### src/rtl/dm_arbiter.sv
// Two-port round-robin arbiter and access sequencer for the byte-enabled data memory.
// Each access runs IDLE -> ACCESS -> RESP: grant, a single DM cycle, then the response.
//
// state  | meaning
// IDLE   | wait for a request, pick a winner, latch it, pulse gnt
// ACCESS | drive the one DM cycle (suppressed on error), capture Dout for loads
// RESP   | pulse done/err for the latched port, present rdata
module dm_arbiter #(
  parameter int DM_BYTES = 8192,
  parameter int ADDR_W   = 32
) (
  input  logic              Clk,
  input  logic              Reset,
  input  logic              req0,
  input  logic              req1,
  input  logic              we0,
  input  logic              we1,
  input  logic [ADDR_W-1:0] addr0,
  input  logic [ADDR_W-1:0] addr1,
  input  logic [1:0]        size0,
  input  logic [1:0]        size1,
  input  logic              sext0,
  input  logic              sext1,
  input  logic [31:0]       wdata0,
  input  logic [31:0]       wdata1,
  output logic              gnt0,
  output logic              gnt1,
  output logic              done0,
  output logic              done1,
  output logic              err0,
  output logic              err1,
  output logic [31:0]       rdata,
  output logic              MemWrite,
  output logic              MemRead,
  output logic [31:0]       Addr,
  output logic [3:0]        BE,
  output logic [31:0]       Din,
  input  logic [31:0]       Dout
);

  typedef enum logic [1:0] {S_IDLE, S_ACCESS, S_RESP} state_t;

  state_t              state_q, state_d;
  logic                last_q;
  logic                port_q, we_q, sext_q, err_q;
  logic [ADDR_W-1:0]   addr_q;
  logic [1:0]          size_q;
  logic [31:0]         wdata_q, rd_q;

  logic                any_req, sel;
  logic                sel_we, sel_sext, sel_err;
  logic [ADDR_W-1:0]   sel_addr;
  logic [1:0]          sel_size;
  logic [31:0]         sel_wdata;
  logic [31:0]         addr32, rd_shift;

  // On a tie the port not granted last wins.
  assign any_req   = req0 | req1;
  assign sel       = (req0 & req1) ? ~last_q : req1;
  assign sel_we    = sel ? we1    : we0;
  assign sel_addr  = sel ? addr1  : addr0;
  assign sel_size  = sel ? size1  : size0;
  assign sel_sext  = sel ? sext1  : sext0;
  assign sel_wdata = sel ? wdata1 : wdata0;
  assign sel_err   = (sel_size == 2'd3)
                   | ((sel_size == 2'd1) & sel_addr[0])
                   | ((sel_size == 2'd2) & (sel_addr[1:0] != 2'b00))
                   | (sel_addr >= ADDR_W'(DM_BYTES));

  assign addr32   = 32'(addr_q);
  assign rd_shift = rd_q >> {addr_q[1:0], 3'b000};

  always_ff @(posedge Clk) begin
    if (Reset) begin
      state_q <= S_IDLE;
      last_q  <= 1'b1;
      port_q  <= 1'b0;
      we_q    <= 1'b0;
      sext_q  <= 1'b0;
      err_q   <= 1'b0;
      addr_q  <= '0;
      size_q  <= 2'd0;
      wdata_q <= 32'd0;
      rd_q    <= 32'd0;
    end else begin
      state_q <= state_d;
      if (state_q == S_IDLE && any_req) begin
        last_q  <= sel;
        port_q  <= sel;
        we_q    <= sel_we;
        sext_q  <= sel_sext;
        err_q   <= sel_err;
        addr_q  <= sel_addr;
        size_q  <= sel_size;
        wdata_q <= sel_wdata;
      end
      if (state_q == S_ACCESS && !we_q && !err_q) begin
        rd_q <= Dout;
      end
    end
  end

  // Outputs are forced low while Reset is high so a reset during ACCESS never writes the DM.
  always_comb begin
    state_d  = state_q;
    gnt0     = 1'b0;
    gnt1     = 1'b0;
    done0    = 1'b0;
    done1    = 1'b0;
    err0     = 1'b0;
    err1     = 1'b0;
    rdata    = 32'd0;
    MemWrite = 1'b0;
    MemRead  = 1'b0;
    Addr     = 32'd0;
    BE       = 4'b0000;
    Din      = 32'd0;
    if (!Reset) begin
      case (state_q)
        S_IDLE: begin
          if (any_req) begin
            gnt0    = ~sel;
            gnt1    = sel;
            state_d = S_ACCESS;
          end
        end
        S_ACCESS: begin
          if (!err_q) begin
            MemWrite = we_q;
            MemRead  = ~we_q;
            Addr     = {addr32[31:2], 2'b00};
            case (size_q)
              2'd0: begin
                BE  = 4'b0001 << addr_q[1:0];
                Din = {4{wdata_q[7:0]}};
              end
              2'd1: begin
                BE  = addr_q[1] ? 4'b1100 : 4'b0011;
                Din = {2{wdata_q[15:0]}};
              end
              default: begin
                BE  = 4'b1111;
                Din = wdata_q;
              end
            endcase
          end
          state_d = S_RESP;
        end
        S_RESP: begin
          done0 = ~port_q;
          done1 = port_q;
          err0  = ~port_q & err_q;
          err1  = port_q & err_q;
          if (!we_q && !err_q) begin
            case (size_q)
              2'd0:    rdata = {{24{sext_q & rd_shift[7]}}, rd_shift[7:0]};
              2'd1:    rdata = {{16{sext_q & rd_shift[15]}}, rd_shift[15:0]};
              default: rdata = rd_q;
            endcase
          end
          state_d = S_IDLE;
        end
        default: state_d = S_IDLE;
      endcase
    end
  end

endmodule

### config.mk
export PLATFORM = ihp-sg13g2
export DESIGN_NAME = dm_arbiter
export DESIGN_NICKNAME = d
export VERILOG_FILES = /design/src/rtl/dm_arbiter.sv
export SDC_FILE = /design/constraint.sdc
export NUM_CORES = 1
export LEC_CHECK = 0
export BUFFER_PORTS_ARGS = -buffer_cell sg13g2_buf_1
export CORE_UTILIZATION = 50
export DETAILED_ROUTE_END_ITERATION = 12
export PLACE_DENSITY_LB_ADDON = 0.1
export SYNTH_ARGS = -nofsm -noshare
export SYNTH_HDL_FRONTEND = slang
export SYNTH_SLANG_ARGS = --single-unit
### constraint.sdc
create_clock -name Clk -period 1.4 [get_ports Clk]
set_clock_uncertainty 0.1 [all_clocks]
set_input_delay 0.07 -clock Clk [delete_from_list [all_inputs] [get_ports Clk]]
set_output_delay 0.07 -clock Clk [all_outputs]
set_load 0.1 [all_outputs]
Word level (Yosys, flattened, before mapping)
Index checks and enable logic that the tools add are counted.

storage, ports and cells
  word-level logic and storage cells = 88
  register bits = 105
  bits of input ports = 172

operators by class
  $lt $le $gt $ge = 1
  reductions and logical operators = 9
  bitwise gates (word level) = 15
  eq/ne operators = 7
  mux-type cells = 44
  shifts and indexed selects = 2

operator list
  cell                  count
  $mux 32               11
  $pmux 32 s2           2
  $ge 32x14->1 const B  1
  $shr 32x5->16         1
  $mux 1                23
  $mux 4                4
  $pmux 4 s2            1
  $and 1x1->1           7
  $eq 2x1->1 const B    3
  $eq 2x2->1 const B    3
  $logic_and 1x1->1     4
  $logic_not 2->1       2
  $mux 2                2
  $not 1->1             4
  $or 1x1->1            4
  $pmux 2 s2            1
  $shl 1x2->4 const A   1
  $logic_not 1->1       2
  $ne 2x2->1 const B    1
  $reduce_bool 2->1     1

Logic depth before layout (Yosys ltp)
Gate-level depths: netlist of run 1.

  depth in word-level cells = 8
  mapped depth = 8

Worst setup path after synthesis of run 1
Ideal clock, no wire load.

  path type = register to output
  from = register addr_q[1], in the netlist addr32[1]
  to = output rdata[7]
  arrival time = 1.956 ns
  setup slack = -0.726 ns
  data required time = 1.230 ns
  cell stages (with the launch flop) = 8
  cell sequence = dfrbpq_1 > buf_4 > buf_2 > buf_2 > nor2_1 > a21oi_1 > nor2_1 > nor4_1

between the ends
  cells in the longest elaborated chain, start to end = 5

ends and longest elaborated chain
  item                      RTL line  RTL
  start: declaration        46        logic [ADDR_W-1:0] addr_q;
  start signal: assignment  93        addr_q <= sel_addr;
  $shr 32x5->16             71        assign rd_shift = rd_q >> {addr_q[1:0], 3'b000};
  $pmux 32 s2               155       case (size_q)
  $mux 32                   154       if (!we_q && !err_q) begin
  $mux 32                   119       case (state_q)
  $mux 32                   118       if (!Reset) begin
  end: declaration          32        output logic [31:0] rdata,

Every way passes these cells.

Worst setup path after layout of run 1
  from = register addr_q[1], in the netlist addr32[1]
  to = output rdata[30]

between the ends
  cells in the longest elaborated chain, start to end = 6
  elaborated cells on any way between the ends = 7
  those cells by class = shift (1); mux (4); bitwise (2)

ends and longest elaborated chain
  item                                   RTL line
  $shr 32x5->16 *                        71
  $and 1x1->1, on equally long branches  157, 156
  $pmux 32 s2 *                          155
  $mux 32 *                              154
  $mux 32 *                              119
  $mux 32 *                              118

Mark *: on every way between the ends. The rest lies on a longest branch, timed or not.

==> results of run 1 <==
==> through the flow <==
stage / cells / area (um^2) / total power, uW
finish: 1467 / 21400 / 9250
global route: 1467 / 21400 / 9470
CTS: 1445 / 20700 / 8860
detailed placement: 1245 / 16700 / 5860
global placement: 1245 / 16700 / 5840
floorplan: 934 / 12700 / 5360
==> power by group through the flow <==
stage	combinational [uW]	sequential (uW)	clock, uW
after global routing	2120	4550	2800
after global placement	1310	4530	0
after floorplan	884	4480	0
after detailed placement	1320	4540	0
after CTS	1700	4510	2650
final	2020	4540	2690
==> worst min path at each step <==
stage,end,cells past startpoint,slack [ns]
6_report,addr32[30],4,0.03
3_3_place_gp,addr32[9],3,0.12
2_1_floorplan,addr32[9],2,0.06
3_5_place_dp,addr32[9],3,0.13
4_1_cts,size_q[1],4,0.002
5_1_grt,addr32[30],4,0.006
==> area by class of cell <==
cell class | instances | area, um^2 | area share (%)
clock buffer | 17 | 749 | 3.51
clock inverter | 7 | 38.1 | 0.178
inverter | 10 | 63.5 | 0.297
multi-input combinational | 633 | 6310 | 29.5
sequential | 105 | 5160 | 24.1
tie | 107 | 777 | 3.63
timing repair buffer | 588 | 8280 | 38.7
==> metal layers <==
metal | wire length (um) | up-vias | track usage [%]
Metal5 | 36 | - | 0
Metal4 | 6400 | 6 | 2.36
Metal3 | 19400 | 819 | 23.4
Metal2 | 24700 | 4484 | 44.9
Metal1 | - | 4081 | -
==> logic make-up (layout without fill, tap and decap cells) <==
kind of cell    Yosys count  count (layout)  synth area share [%]
simple gates            375             375                  25.4
compound gates          217             217                  17.9
flops                   105             105                  43.9
buf+inv                  89             622                  6.12
mux                      41              41                  6.52
other cells               2             107                 0.124
==> synthesized netlist by cell type, types with 10 or more instances <==
master | number | area share [%]
a21oi_1 | 136 | 11
a22oi_1 | 60 | 5.6
and2_1 | 51 | 4.0
buf_1 | 52 | 3.2
buf_2 | 23 | 1.8
dfrbpq_1 | 105 | 44
inv_1 | 10 | 0.46
mux2_1 | 40 | 6.2
nand2_1 | 181 | 11
nor2_1 | 80 | 5.0
nor3_1 | 27 | 2.1
o21ai_1 | 16 | 1.2
==> critical path: cells and delay by family (launching register included) <==
kind / cells / cell delay, ns
and+or+nand+nor: 2 / 0.19
AOI/OAI and AO/OA: 2 / 0.18
buffers and inverters: 3 / 0.34
DFF: 1 / 0.22
muxes: 1 / 0.19
==> flip-flops by register name, summed over array words and instances, names as in the netlist <==
register and cells:
wdata_q 32, rd_q 32, we_q 1, state_q 2, port_q 1, err_q 1
last_q 1, addr32 32, sext_q 1, size_q 2
==> what timing repair did <==
item,CTS,global route
setup buffers,18,24
hold buffers,160,0
gates resized for setup,96,88
hold endpoints to repair,97,0
pin swaps,40,30
setup endpoints to repair,93,104
==> results.cfg, run 1 <==
[outcome]
outcome = complete, but fails checks
violations = fanout limit, setup timing

[die]
io_pins = 280
die_area_um2 = 35400
start_util_pct = 50.7
core_um2 = 23100
dieWidth_um = 188
die_h_um = 188
nWellTaps = 0
row_count = 40

[setup_path]
worst_path_largest_cell_delay_ns = 0.22
regToRegEndpoint = wdata_q[13]
worstReg2RegStart = state_q[1]
critPathMaxFanout = 8
cp-endpoint = rdata[30]
path_class = reg -> out
crit_start = addr32[1]
regToRegSetupSlack_ns = -0.02
cp_slowest_cell = dfrbpq_2
worstPathArrival_ns = 1.44
crit_required_ns = 1.23
cp-end-kind = output port
path_cells = mux2_1 -> nor2_1 -> a21oi_2 -> nand4_1 -> buf_2 -> buf_8 -> a21oi_2 -> buf_8
r2r_cells = 9
startpoint_type = flop

[power_and_ir_drop]
p_per_area_nw_per_um2 = 433
p_sw_share_pct = 23.8
leakage_uw = 0.388
pwr-share-comb_pct = 21.8
p_sw_uw = 2200
pwr-share-seq_pct = 49.1
clock_power_share_pct = 29.1
internal_power_uw = 7050
ir_drop_v = 0.00752

[sta]
hold_ws_ns = 0.0287
timing.fmax_ghz = 0.622
final_hold_viol_count = 0
rsz0062_at_grt = true
slew_headroom_pct = 89.9
setup_ws_ns = -0.208
finalSetupTns_ns = -5.68
period_share_pct = 115
tightest_slew_ns = 0.253
setup_viol = 61
drv_fanout = 1
fin_crit_ns = 1.61
drv_slew = 0

[synth]
yosysWarnings = 1
synth_seq_area_share_pct = 43.9
syn_area_um2 = 11700
synth-main-ff-cell = dfrbpq_1
ys_types = 29
avgSynthCellArea_um2 = 14.1
ys_ff_latch = 105
syn-instance-count = 829

[clock_network]
cts_buffer_depth = 2
root_buffer = buf_8
cts_tree = done
cts.htree.levels = 4
cts_buffers = 17
cts.sinks = 105
clk_latency_ns = 0.31
path_clk_slew_ns = 0.03

[worst_hold_path]
min_path_type = in -> reg
hp-start = addr1[30]

[cells_and_area]
utilization_pct = 92.6
fillers = 567
layout.nets = 1634
drive_gt1_share_pct = 22.2
syn2layout_area_growth_pct = 82.5
layout_common_cells = 242 x buf_1, 172 x nand2_1, 160 x dlygate4sd3_1, 127 x buf_8, 105 x tiehi
layout_commonest_cell = buf_1
diodes = 0

[placement]
routabilityCongestion = 0.623
post-place-ws_ns = -0.0427
dp_hpwl_um = 28200
port_buffers = 277

[detailed_routing]
dr_total_vias = 9390
drt_pass1_iterations = 5
drc = 0
routed_wl_um = 50500
routedWlPerCell_um = 34.4
antenna_left = 0
routed_via_density = 6.40
drt-initial-drc-count = 968

[global_route]
grt_overflow = 0
grt_pass1_vias = 8619
antenna_found_initial = 0
grt_pass1_wl_um = 67700
grtUsageTotal_pct = 16.9
grt_max_degree = 17

[job]
max-cap-violations = 0
(Power assumes the default switching activity.)
==> inputs of run 2 (changes only) <==
- HOLD_SLACK_MARGIN: default -> 0.08
- SETUP_SLACK_MARGIN: default -> 0.2
==> run 2 against run 1 <==
Synthesized cell count stayed put; area after synthesis stayed put; the flow now stops in global routing.
==> results.cfg, run 2 <==
[placement]
port_buffers = 277
dp_hpwl_um = 28600
routabilityCongestion = 0.641

[clock_network]
cts_buffer_depth = 2
cts_buffers = 17
cts.htree.levels = 4
cts.sinks = 105
root_buffer = buf_8

[die]
die_h_um = 188
start_util_pct = 50.7
dieWidth_um = 188
row_count = 40
io_pins = 280

[outcome]
stop_stage = global routing
outcome = stopped before the end
error_line = [ERROR DPL-0038] Utilization greater than 100%, impossible to legalize

[sta]
worstEpCategory = output port
worst_endpoint = rdata[30]

[synth]
syn-instance-count = 829
synth_common_cells = 181 x nand2_1, 136 x a21oi_1, 105 x dfrbpq_1
avgSynthCellArea_um2 = 14.1
yosysWarnings = 1
synth_seq_area_share_pct = 43.9
ys_types = 29
synth-main-ff-cell = dfrbpq_1
synth_top_area_share_pct = 43.9
synth_area_leaders = dfrbpq_1 44%, nand2_1 11%, a21oi_1 11%, mux2_1 6.2%, a22oi_1 5.6%
synth_most_common_cell = nand2_1
syn_area_um2 = 11700
synth_top_area_cell = dfrbpq_1
ys_ff_latch = 105

[global_route]
grt_max_degree = 17
run 2: metrics by stage:
stage	worst slack (ns)	instances	TNS, ns	cell area (um^2)	hold slack, ns
global placement	0.109	1246	0	16900	0.132
CTS	-0.136	1472	-4.59	21600	0.0909
floorplan	-0.000589	934	-0.000589	12900	0.0689
detailed placement	0.0629	1246	0	16900	0.132
run 2: what timing repair did:
item                                   4_1_cts
setup buffers                               33
hold buffers                               169
gates resized for setup                    150
endpoints found under the hold margin      102
setup endpoints to repair                  146
pin swaps                                   46
run 2: cells by family after synthesis:
family	after synthesis	share of synthesized area, %
DFF	105	43.9
and+or+nand+nor	375	25.4
muxes	41	6.52
other	2	0.124
buffers and inverters	89	6.12
AOI/OAI and AO/OA	217	17.9
==> inputs of run 3 (changes only) <==
- CORE_UTILIZATION: 50 -> 35
- HOLD_SLACK_MARGIN: 0.08 -> default
- PLACE_DENSITY_LB_ADDON: 0.1 -> 0.15
- SETUP_SLACK_MARGIN: 0.2 -> default
==> run 3 against run 2 <==
The flow now finishes, with violations (fanout limit, setup timing).
==> results.cfg, run 3 (synthesized netlist as in run 1, its figures left out) <==
[worst_hold_path]
min_path_type = in -> reg

[placement]
dp_hpwl_um = 29600
place_area_um2 = 16900
routabilityCongestion = 0.589
port_buffers = 277

[clock_network]
clk_latency_ns = 0.30
cts.htree.levels = 4
cts.sinks = 105
cts_buffers = 17
path_clk_slew_ns = 0.03
cts_buffer_depth = 2
cts_tree = done
root_buffer = buf_8

[detailed_routing]
antenna_left = 0
drt_pass1_iterations = 4
dr_wl_metal3_um = 17600
dr_total_vias = 7943
metal4_length_um = 1280
routed_wl_um = 40700
wl_metal2_um = 21800
routed_via_density = 5.42
drc = 0
drt-initial-drc-count = 397
routedWlPerCell_um = 27.8

[sta]
final_hold_viol_count = 0
fin_crit_ns = 1.55
timing.fmax_ghz = 0.646
hold_ws_ns = 0.0129
period_share_pct = 111
setup_viol = 49
drv_fanout = 1
rsz0062_at_grt = true
tightest_slew_ns = 0.343
setup_ws_ns = -0.147
slew_headroom_pct = 86.3
drv_slew = 0

[die]
core_um2 = 33100
dieWidth_um = 218
io_pins = 280
start_util_pct = 35.4
die_h_um = 218
nWellTaps = 0
die_area_um2 = 47500
row_count = 48

[power_and_ir_drop]
power_uw = 9060
p_sw_share_pct = 22.2
internal_power_uw = 7050
p_per_area_nw_per_um2 = 424
ir_drop_v = 0.00899
clock_power_share_pct = 29.4
p_sw_uw = 2010
leakage_uw = 0.964
pwr-share-seq_pct = 49.8
pwr-share-comb_pct = 20.8

[global_route]
grt_pass1_vias = 8289
grt_pass1_wl_um = 60200
metal2_usage_pct = 28.2
grt_use_metal3_pct = 17.3
busiest_layer = Metal2
grt_overflow = 0
grt_max_degree = 17
antenna_found_initial = 0
grtUsageTotal_pct = 11.2
grt_use_metal4_pct = 0.279

[setup_path]
worst_path_largest_cell_delay_ns = 0.22
startpoint_type = flop
path_cells = mux4_1 -> nor2_2 -> a21oi_2 -> nand4_1 -> buf_2 -> buf_8 -> a21oi_2 -> buf_8
critPathMaxFanout = 8
crit_required_ns = 1.23
worstPathArrival_ns = 1.38
path_class = reg -> out
cp-end-kind = output port
cp_slowest_cell = mux4_1

[outcome]
outcome = complete, but fails checks
violations = fanout limit, setup timing

[cells_and_area]
diodes = 0
layout.nets = 1632
syn2layout_area_growth_pct = 82.4
layout_common_cells = 252 x buf_1, 175 x nand2_1, 159 x dlygate4sd3_1, 128 x buf_8, 105 x tiehi
drive_gt1_share_pct = 20.1
layout_commonest_cell = buf_1
fillers = 1623
stdcell_area_um2 = 21400

[job]
max-cap-violations = 0
## run 3: power groups by stage
stage / combinational, uW / clock [uW] / sequential (uW)
3_3_place_gp: 1380 / 0 / 4540
3_5_place_dp: 1390 / 0 / 4540
2_1_floorplan: 884 / 0 / 4480
5_1_grt: 2030 / 2830 / 4530
6_report: 1880 / 2660 / 4510
4_1_cts: 1780 / 2720 / 4510
## run 3: layout make-up
cell class,instances,area [um^2],area share (%)
clock buffer,17,749,3.51
clock inverter,7,38.1,0.178
inverter,10,61.7,0.289
multi-input combinational,633,6220,29.1
sequential,105,5160,24.1
tie,107,777,3.64
timing repair buffer,586,8360,39.1
## run 3: critical path: cells and delay by family, from the launching register on
| family | cells | cell delay, ns |
|---|---|---|
| flip-flops | 1 | 0.19 |
| AO/OA/AOI/OAI | 2 | 0.15 |
| multiplexers | 1 | 0.22 |
| AND/OR/NAND/NOR | 2 | 0.15 |
| buffers and inverters | 3 | 0.37 |
## run 3: per-layer routing
metal / vias up / share of wire (%)
Metal1: 4076 / -
Metal2: 3661 / 53
Metal3: 206 / 43
Metal4: 0 / 3.1
Metal5: - / 0
## run 3: worst paths after layout
| path | from | endpoint | slack [ns] | depth (start not counted) |
|---|---|---|---|---|
| min reg2reg | rd_q[5] | rd_q[5] | 0.20 | 2 |
| max | addr32[0] | rdata[20] | -0.15 | 8 |
| min | addr0[1] | addr32[1] | 0.01 | 4 |
| max reg2reg | state_q[0] | addr32[3] | 0.09 | 7 |
## run 3: timing repair
| action | in CTS | in global routing |
|---|---|---|
| hold buffers | 159 | 0 |
| setup endpoints to repair | 101 | 101 |
| pin swaps | 36 | 20 |
| gates resized for setup | 98 | 44 |
| endpoints found under the hold margin | 96 | 0 |
| setup buffers | 18 | 15 |
| gates cloned | 0 | 0 |
## run 3: through the flow
step / setup slack (ns) / TNS (ns) / cells / util (%)
finish: -0.147 / -2.66 / 1465 / 64.6
global route: -0.253 / -9.18 / 1465 / 64.6
CTS: -0.164 / -3.50 / 1452 / 63.3
detailed placement: 0.00905 / 0 / 1253 / 51.0
global placement: 0.0612 / 0 / 1253 / 51.0
floorplan: -0.240 / -3.53 / 934 / -
